### src/rtl/regfile_ctx_engine.sv
// regfile_ctx_engine
//
// Initiator-side sequencer for the stacked register file. It moves a register
// context between the regfile and a context memory. Registers
// FIRST_REG..NUM_REGS-1 are transferred, so x0 is never touched.
//
// Save: the engine reads each register through read port A and sends it out
// on the save stream. Restore: the engine takes words from the restore stream
// and writes them into the regfile.
//
// Handshake rule for both streams: a beat transfers on a rising clock edge
// where valid and ready are both high. Once o_s_valid is raised it stays high
// until the beat transfers, and o_s_data/o_s_idx do not change while it is
// stalled. o_l_ready is high for the whole RESTORE state.
//
// Optional feature: when the macro REGFILE_CTX_CHECKSUM_EN is defined, the
// engine keeps a running XOR of the transferred words (o_checksum). At the end
// of a restore it compares that value with i_checksum and raises o_chk_err.
//
// Ports:
//   i_clk, i_reset_n             clock (rising edge), asynchronous active-low reset
//   i_save_req, i_restore_req    start requests, sampled only in IDLE (save wins)
//   o_busy, o_done               busy in SAVE/RESTORE; one-cycle pulse in DONE
//   o_rf_a_addr, i_rf_a_data     regfile read port A (data is combinational)
//   o_rf_w_ena/addr/data         regfile write port
//   o_s_valid, i_s_ready         save stream handshake
//   o_s_data, o_s_idx            save stream data and its register index
//   i_l_valid, o_l_ready         restore stream handshake
//   i_l_data                     restore stream data
//   o_checksum, i_checksum,      only with REGFILE_CTX_CHECKSUM_EN
//   o_chk_err
//   dbg_state                    current FSM state, for debug and checkers
module regfile_ctx_engine #(
  parameter int NUM_REGS   = 32,
  parameter int ADDR_WIDTH = 5,
  parameter int DATA_WIDTH = 32,
  parameter int FIRST_REG  = 1
) (
  input  logic                  i_clk,
  input  logic                  i_reset_n,
  input  logic                  i_save_req,
  input  logic                  i_restore_req,
  output logic                  o_busy,
  output logic                  o_done,
  output logic [ADDR_WIDTH-1:0] o_rf_a_addr,
  input  logic [DATA_WIDTH-1:0] i_rf_a_data,
  output logic                  o_rf_w_ena,
  output logic [ADDR_WIDTH-1:0] o_rf_w_addr,
  output logic [DATA_WIDTH-1:0] o_rf_w_data,
  output logic                  o_s_valid,
  input  logic                  i_s_ready,
  output logic [DATA_WIDTH-1:0] o_s_data,
  output logic [ADDR_WIDTH-1:0] o_s_idx,
  input  logic                  i_l_valid,
  output logic                  o_l_ready,
  input  logic [DATA_WIDTH-1:0] i_l_data,
`ifdef REGFILE_CTX_CHECKSUM_EN
  output logic [DATA_WIDTH-1:0] o_checksum,
  input  logic [DATA_WIDTH-1:0] i_checksum,
  output logic                  o_chk_err,
`endif
  output logic [1:0]            dbg_state
);

  typedef enum logic [1:0] {
    IDLE    = 2'd0,
    SAVE    = 2'd1,
    RESTORE = 2'd2,
    DONE    = 2'd3
  } state_t;

  localparam logic [ADDR_WIDTH-1:0] FIRST_IDX = ADDR_WIDTH'(FIRST_REG);
  localparam logic [ADDR_WIDTH-1:0] LAST_IDX  = ADDR_WIDTH'(NUM_REGS - 1);

  state_t                state;
  logic [ADDR_WIDTH-1:0] cnt;
  logic                  s_beat;
  logic                  l_beat;

  // o_s_valid and o_l_ready are registered flags that are high exactly in
  // SAVE and RESTORE. Beats are qualified with these flags directly.
  assign s_beat = o_s_valid & i_s_ready;
  assign l_beat = o_l_ready & i_l_valid;

  always_ff @(posedge i_clk or negedge i_reset_n) begin
    if (!i_reset_n) begin
      state     <= IDLE;
      cnt       <= FIRST_IDX;
      o_busy    <= 1'b0;
      o_done    <= 1'b0;
      o_s_valid <= 1'b0;
      o_l_ready <= 1'b0;
    end else begin
      o_done <= 1'b0;
      case (state)
        IDLE: begin
          cnt <= FIRST_IDX;
          if (i_save_req) begin
            state     <= SAVE;
            o_busy    <= 1'b1;
            o_s_valid <= 1'b1;
          end else if (i_restore_req) begin
            state     <= RESTORE;
            o_busy    <= 1'b1;
            o_l_ready <= 1'b1;
          end
        end
        SAVE: begin
          if (s_beat) begin
            if (cnt == LAST_IDX) begin
              state     <= DONE;
              o_busy    <= 1'b0;
              o_s_valid <= 1'b0;
              o_done    <= 1'b1;
            end else begin
              cnt <= cnt + 1'b1;
            end
          end
        end
        RESTORE: begin
          if (l_beat) begin
            if (cnt == LAST_IDX) begin
              state     <= DONE;
              o_busy    <= 1'b0;
              o_l_ready <= 1'b0;
              o_done    <= 1'b1;
            end else begin
              cnt <= cnt + 1'b1;
            end
          end
        end
        default: begin
          // DONE: the o_done pulse is already showing. Any request seen here is dropped.
          state <= IDLE;
        end
      endcase
    end
  end

  // The address and data paths are gated by the state flags, so the ports read
  // zero outside the state that owns them. The save data passes straight from
  // the regfile read port to the stream, with no register in between.
  assign o_rf_a_addr = o_s_valid ? cnt : '0;
  assign o_s_idx     = o_s_valid ? cnt : '0;
  assign o_s_data    = o_s_valid ? i_rf_a_data : '0;
  assign o_rf_w_ena  = l_beat;
  assign o_rf_w_addr = o_l_ready ? cnt : '0;
  assign o_rf_w_data = o_l_ready ? i_l_data : '0;
  assign dbg_state   = state;

`ifdef REGFILE_CTX_CHECKSUM_EN
  // The XOR clears when a request is accepted. It then holds its value through
  // DONE and IDLE until the next transfer starts. The error flag is computed on
  // the final restore beat, so it is already high in the DONE cycle.
  always_ff @(posedge i_clk or negedge i_reset_n) begin
    if (!i_reset_n) begin
      o_checksum <= '0;
      o_chk_err  <= 1'b0;
    end else if (state == IDLE && (i_save_req || i_restore_req)) begin
      o_checksum <= '0;
      o_chk_err  <= 1'b0;
    end else if (s_beat) begin
      o_checksum <= o_checksum ^ i_rf_a_data;
    end else if (l_beat) begin
      o_checksum <= o_checksum ^ i_l_data;
      if (cnt == LAST_IDX) begin
        o_chk_err <= ((o_checksum ^ i_l_data) != i_checksum);
      end
    end
  end
`endif

endmodule

### config.mk
export PLATFORM = ihp-sg13g2
export DESIGN_NAME = regfile_ctx_engine
export DESIGN_NICKNAME = d
export VERILOG_FILES = /design/src/rtl/regfile_ctx_engine.sv
export SDC_FILE = /design/constraint.sdc
export NUM_CORES = 1
export LEC_CHECK = 0
export ABC_AREA = 1
export BUFFER_PORTS_ARGS = -buffer_cell sg13g2_buf_4
export CORE_MARGIN = 20
export CORE_UTILIZATION = 40
export DETAILED_ROUTE_END_ITERATION = 7
export PLACE_DENSITY = 0.95
export SYNTH_ARGS = -nofsm -noshare
export SYNTH_HDL_FRONTEND = slang
export SYNTH_SLANG_ARGS = --single-unit
### constraint.sdc
create_clock -name i_clk -period 1.3 [get_ports i_clk]
set_input_delay 0.26 -clock i_clk [delete_from_list [all_inputs] [get_ports i_clk]]
set_output_delay 0.26 -clock i_clk [all_outputs]
set_load 0.005 [all_outputs]
Word level (Yosys, flattened, before mapping):

Cells that the tools add are included.

* register bits after elaboration: 11
* input port bits: 70
* output and inout bits: 86
* word-level logic and storage cells: 60

* add/sub/neg operators: 1
* eq/ne operators: 11
* multiplexer cells: 31
* bitwise gates (word level): 2
* reductions and logical operators: 9

Operators with widths (count)
* $mux 32: 2
* $mux 5: 5
* $pmux 5 s3: 1
* $ne 2x2->1 const B: 7
* $mux 1: 13
* $mux 2: 5
* $reduce_and 4->1: 2
* $pmux 1 s2: 3
* $pmux 2 s3: 1
* $reduce_and 3->1: 2
* $add 5x1->5 const B: 1
* $eq 5x5->1 const B: 1
* $reduce_and 5->1: 1
* $reduce_bool 2->1: 2
* $ne 3x3->1 const B: 1
* $pmux 1 s3: 1
* $reduce_bool 3->1: 1
* $and 1x1->1: 2
* $eq 2x1->1 const B: 1
* $eq 2x2->1 const B: 1
* $logic_not 2->1: 1

Longest topological paths before layout:

Gate-level depths: netlist (run 1).

* depth after elaboration: 4
* mapped depth: 9
* gate-level depth less buffers: 8

Worst setup path after synthesis (run 1):

OpenSTA, ideal clock, no wires.

* path kind: register to output
* from: register o_l_ready
* to: output port o_rf_w_addr[0]
* arrival time: 0.590 ns
* required time: 1.040 ns
* setup slack: 0.450 ns
* cell stages (with the launch flop): 4
* path buffers: 2
* cell sequence: dfrbpq_1 -> buf_2 -> buf_1 -> nor2b_1

* word-level cells in the longest chain between the ends: 1

Ends and longest elaborated chain
* start, declared: RTL line 55 `output logic o_l_ready,`
* start signal, assigned: RTL line 92 `o_l_ready <= 1'b0;`
* start signal, assigned: RTL line 105 `o_l_ready <= 1'b1;`
* start signal, assigned: RTL line 125 `o_l_ready <= 1'b0;`
* $mux 5: RTL line 147 `assign o_rf_w_addr = o_l_ready ? cnt : '0;`
* end, declared: RTL line 48 `output logic [ADDR_WIDTH-1:0] o_rf_w_addr,`

No other way between the ends.

Worst setup path in the final report (run 1):

* from: register o_l_ready
* to: output port o_rf_w_data[30]

* word-level cells in the longest chain between the ends: 1

Ends and longest elaborated chain
* $mux 32: RTL line 148 `assign o_rf_w_data = o_l_ready ? i_l_data : '0;`
* end, declared: RTL line 49 `output logic [DATA_WIDTH-1:0] o_rf_w_data,`

No other way between the ends.

==> results.toml, run 1 <==
[die]
num_tap_cells = 0
num_rows = 18
ios = 156
dieWidth_um = 114
core_sq_mm = 0.00503
die_y_um = 114
die_area_sq_mm = 0.0131
start_util_pct = 44.0

[yosys]
ys_seq_area_share_pct = 24.4
syn_nets = 312
yosys.area.top_type_share_pct = 30.5
ys_top_cells_by_area = "nand2_1 (31%), dfrbpq_1 (24%), inv_1 (19%)"
ys_seq_elements = 11
syn_area_sq_mm = 0.00221
ys.warnings.count = 1
syn_inst = 242
synth_area_leader_cell = "nand2_1"
netlist-cell-type-count = 19
syn_avg_cell_area_sq_um = 9.14

[worst_setup_path]
startpoint_type = "flop"
path_max_fanout = 7
critical_path.slowest_cell = "dfrbpq_1"
required_ns = 1.04
critPathCaptureType = "output pin"
crit_arrival_ns = 0.95
crit_top_cell = "buf_1"
crit_path_max_incr_delay_ns = 0.24
worstSetupPathType = "reg2out"
path_cells = "buf_1, buf_1, nand2_1, inv_1, buf_4"

[grt]
grt_pass1_vias = 1708
grt_start_max_net_pins = 9
grtUsageTotal_pct = 10.1
grt_pass1_wl_um = 14000
antenna_found_initial = 0
grt_overflow_total = 0

[detailed_routing]
wire_per_inst_um = 24.9
antenna_left = 0
drt_iter0_drc = 95
first_pass_iters = 4
vias = 1840
drc = 0
routed_via_density = 4.58
routed_wl_um = 10000

[timing]
drv_fanout = 0
worstMarginPinSlew_ns = 0.207
skew_ns = 0.000374
rsz0062_at_grt = "false"
timing.slew.headroom_pct = 91.7
setup_ws_ns = 0.0852
tns_ns = 0
report.final.slew_viol_count = 0
min_period_ns = 1.21
setup_viol = 0
max_freq_ghz = 0.823
final-hold-violation-count = 0
finalCritPeriodShare_pct = 93.4

[layout]
final_common_cell = "buf_4"
final_cell_mix = "buf_4 (158), nand2_1 (93), inv_1 (78)"
drive_above_1_share_pct = 45.0
post-route-util_pct = 89.8
syn2layout_area_growth_pct = 104
final_nets = 473
diodes = 0
fin_area_sq_mm = 0.00451

[pwr]
leakagePower_nw = 87.6
power.density_mw_per_mm2 = 412
ir_worst_vdd_v = 0.00697
p_total_w = 0.00186

[clock_tree]
insertion_delay_ns = 0.17
ctsHtreeMaxLevel = 1
cts_buffers = 3
cts-root-buf = "buf_4"
cts_tree = "done"
cts_hold_buffers = 0
path_clk_slew_ns = 0.04
numClockSinks = 11
clk_path_buf_depth = 2

[min_path]
hold_class = "in2async"

[placed_design]
place_ws_ns = 0.260
dpl_cell_area_sq_mm = 0.00446
gp_congestion = 0.518
io_buffers = 155
dp_hpwl_um = 9250

[flow_run]
drv_cap = 0

[outcome]
status = "finished clean"
Yosys cell counts:
| master | number |
|---|---|
| a21oi_1 | 3 |
| buf_1 | 11 |
| buf_2 | 2 |
| buf_4 | 1 |
| dfrbpq_1 | 11 |
| inv_1 | 77 |
| inv_2 | 3 |
| inv_4 | 1 |
| nand2_1 | 93 |
| nand2_2 | 6 |
| nand2b_2 | 2 |
| nand3_1 | 3 |
| nand4_1 | 4 |
| nor2_1 | 6 |
| nor2_2 | 6 |
| nor2b_1 | 4 |
| nor2b_2 | 1 |
| o21ai_1 | 6 |
| xnor2_1 | 2 |
power by group:
part	total (W)	internal, W	switching, W
sequential	0.000682	0.000587	0.0000947
combinational	0.00101	0.000552	0.000462
clock	0.000164	0.0000872	0.0000767
total	0.00186	0.00123	0.000633
routing by layer:
| layer | routed length, um | global-route usage [%] |
|---|---|---|
| Metal2 | 5150 | 25.7 |
| Metal3 | 4480 | 15.7 |
| Metal4 | 329 | 0.486 |
| Metal5 | 45 | 0 |
area by class of cell:
type,instances,area [sq um]
inverter,81,452
timing repair buffer,170,2370
clock buffer,3,43.5
multi-input combinational,136,1110
fill,183,515
sequential,11,539
clock inverter,1,5.44
final timing paths:
check | startpoint | to | slack (ns) | cells past startpoint
worst max register to register | cnt[1] | dbg_state[1] | 0.30 | 7
min in group i_clk | i_save_req | o_s_valid | 0.28 | 3
worst min register to register | o_busy | o_busy | 0.30 | 2
worst max-delay path | o_l_ready | o_rf_w_data[30] | 0.09 | 5
max in group asynchronous | i_reset_n | cnt[1] | 0.75 | 2
worst min-delay path | i_reset_n | o_l_ready | 0.28 | 1
worst max-delay path: cells and delay by family, from the launching register on:
| kind | cells | cell delay, ns |
|---|---|---|
| buffers and inverters | 4 | 0.46 |
| flip-flops | 1 | 0.24 |
| AND/OR/NAND/NOR | 1 | 0.08 |
what timing repair did:
action,in CTS,in global routing
gates resized for setup,0,4
setup endpoints to repair,0,8
setup buffers,0,0
registers in the layout, summed over array words and instances, names as in the netlist:
signal,count
cnt,5
dbg_state,2
o_done,1
o_busy,1
o_s_valid,1
o_l_ready,1
through the flow:
| stage | hold slack [ns] | cells |
|---|---|---|
| floorplan | 0.273 | 242 |
| global placement | 0.284 | 398 |
| detailed placement | 0.290 | 398 |
| CTS | 0.281 | 402 |
| global route | 0.278 | 402 |
| finish | 0.282 | 402 |
cells by family after synthesis:
logic type / count (synthesis) / synth area share (%)
and+or+nand+nor: 125 / 45.1
DFF: 11 / 24.4
buffers and inverters: 95 / 25.5
xor gates and xnor gates: 2 / 1.31
AOI/OAI and AO/OA: 9 / 3.69
Power figures use the tool's default switching activity.
==> run 2, diff against run 1 <==
- ABC_AREA: 1 -> default
- CORE_UTILIZATION: 40 -> 36
==> results.toml, run 2 <==
[layout]
largest_reg_flops = 5
regMostFlops = "cnt"
final_cell_mix = "buf_4 (158), and2_1 (72), buf_1 (15)"
diodes = 0
syn2layout_area_growth_pct = 126
final_common_cell = "buf_4"
post-route-util_pct = 85.1
drive_above_1_share_pct = 52.3
final_nets = 381

[worst_setup_path]
cp_num_cells = 4
crit_arrival_ns = 0.94
critical_path.slowest_cell = "dfrbpq_1"
required_ns = 1.04
crit_top_cell = "buf_1"
reg2reg_depth = 5
crit_path_max_incr_delay_ns = 0.24
critPathCaptureType = "output pin"
startpoint_type = "flop"
worstSetupPathType = "reg2out"
path_cells = "buf_1, buf_1, and2_1, buf_4"
path_max_fanout = 8
path_delay_family = "buffers and inverters"
cp_num_buf_inv = 3

[yosys]
synthXorXnorAreaFrac_pct = 0.801
netlist-cell-type-count = 25
yosys.area.top_type_share_pct = 36.0
synth_area_leader_cell = "and2_1"
synth-simple-area-share_pct = 48.6
ys_seq_area_share_pct = 29.7
synth.area.mux_share_pct = 2.00
synthTopCellsByCount = "and2_1 (72), buf_1 (13), dfrbpq_1 (11)"
ys_seq_elements = 11
synth_compound_gate_area_share_pct = 9.61
syn_nets = 221
ys.warnings.count = 1
synth_comb_area_leader = "simple AND/OR/NAND/NOR gates"
syn_avg_cell_area_sq_um = 12.0
syn_inst = 151
syn_area_sq_mm = 0.00181
synthFlopType = "dfrbpq_1"
synth.most_common_cell = "and2_1"
ys_top_cells_by_area = "and2_1 (36%), dfrbpq_1 (30%), buf_1 (5.2%)"

[timing]
drv_fanout = 0
timing.slew.headroom_pct = 90.7
finalCritPeriodShare_pct = 92.4
final-hold-violation-count = 0
rsz0062_at_grt = "false"
report.final.slew_viol_count = 0
max_freq_ghz = 0.832
min_period_ns = 1.20
setup_viol = 0
tns_ns = 0
worstMarginPinSlew_ns = 0.234
skew_ns = 0.00278

[die]
die_y_um = 111
ios = 156
start_util_pct = 37.8
dieWidth_um = 111
die_area_sq_mm = 0.0123
num_tap_cells = 0
core_sq_mm = 0.00480
num_rows = 18

[clock_tree]
ctsHtreeMaxLevel = 1
cts_tree = "done"
cts-root-buf = "buf_4"
insertion_delay_ns = 0.17
cts_setup_buffers = 0
cts_hold_buffers = 0
path_clk_slew_ns = 0.04
clk_path_buf_depth = 2
cts_buffers = 3
cts-resized-gates = 0
numClockSinks = 11

[detailed_routing]
wire_per_inst_um = 27.3
vias = 1465
antenna_left = 0
routed_wl_um = 8450
drc = 0
first_pass_iters = 4
drt_iter0_drc = 82
routed_via_density = 4.73

[pwr]
pwr-share-seq_pct = 42.6
combPwrFrac_pct = 46.2
ir_worst_vdd_v = 0.00921
power_switching_w = 0.000343
leakagePower_nw = 96.3
p_int_w = 0.00104
p_total_w = 0.00139
pwr-share-clk_pct = 11.2
netSwitchingFraction_pct = 24.8
power.density_mw_per_mm2 = 339

[placed_design]
dp_hpwl_um = 7910
io_buffers = 155
gp_congestion = 0.640

[outcome]
status = "finished clean"

[grt]
grtUsageTotal_pct = 9.36
grt_pass1_wl_um = 12200
antenna_found_initial = 0
grt_pass1_vias = 1456
grt_overflow_total = 0
grt_start_max_net_pins = 9

[min_path]
hold_class = "in2async"

[flow_run]
drv_cap = 0
[run 2: cell count changes after synthesis, moves of 3 or more]
cell     previous run  this run
nand2_1            93         5
and2_1              0        72
inv_1              77         5
nand2_2             6         0
nor2_2              6         1
a21oi_1             3         7
nand4_1             4         1
[run 2: per-layer routing]
layer / routed length, um / global-route usage [%]
Metal5: 0 / 0
Metal4: 101 / 0
Metal2: 4040 / 21.6
Metal3: 4310 / 16.5
[run 2: cell families (layout without fill, tap and decap cells)]
logic type             Yosys count  count (layout)
AO/OA/AOI/OAI                   18              18
XOR/XNOR                         1               1
buffers and inverters           21             180
flip-flops                      11              11
multiplexers                     2               2
AND/OR/NAND/NOR                 98              98
[run 2: layout make-up]
| type | count | area [sq um] |
|---|---|---|
| Clock inverter | 1 | 5.44 |
| Timing Repair Buffer | 170 | 2360 |
| Multi-Input combinational cell | 119 | 1110 |
| Clock buffer | 3 | 43.5 |
| Inverter | 6 | 34.5 |
| Sequential cell | 11 | 539 |
| Fill cell | 193 | 713 |
[run 2: path summary, 6_finish.rpt]
| kind | start | end | slack [ns] |
|---|---|---|---|
| min | i_reset_n | o_done | 0.28 |
| min reg2reg | o_busy | o_busy | 0.31 |
| max reg2reg | cnt[1] | o_l_ready | 0.27 |
| min in group i_clk | i_restore_req | o_l_ready | 0.28 |
| max | o_s_valid | o_s_data[13] | 0.1 |
| max in group asynchronous | i_reset_n | dbg_state[0] | 0.73 |
[run 2: metrics by stage]
stage / instances / area, sq um / setup WS [ns] / hold WS [ns]
2_1_floorplan: 151 / 1810 / 0.343 / 0.285
3_3_place_gp: 306 / 4040 / 0.253 / 0.296
3_5_place_dp: 306 / 4040 / 0.219 / 0.303
4_1_cts: 310 / 4090 / 0.0923 / 0.273
5_1_grt: 310 / 4090 / 0.0231 / 0.273
6_report: 310 / 4090 / 0.0984 / 0.275
[run 2: power groups by stage]
| stage | clock network (W) | registers (W) | logic [W] |
|---|---|---|---|
| after floorplan | 0 | 0.000576 | 0.000216 |
| after global placement | 0 | 0.000591 | 0.000632 |
| after detailed placement | 0 | 0.000596 | 0.000645 |
| after CTS | 0.000158 | 0.000591 | 0.000648 |
| after global routing | 0.000168 | 0.000599 | 0.000694 |
| final | 0.000155 | 0.000591 | 0.000640 |
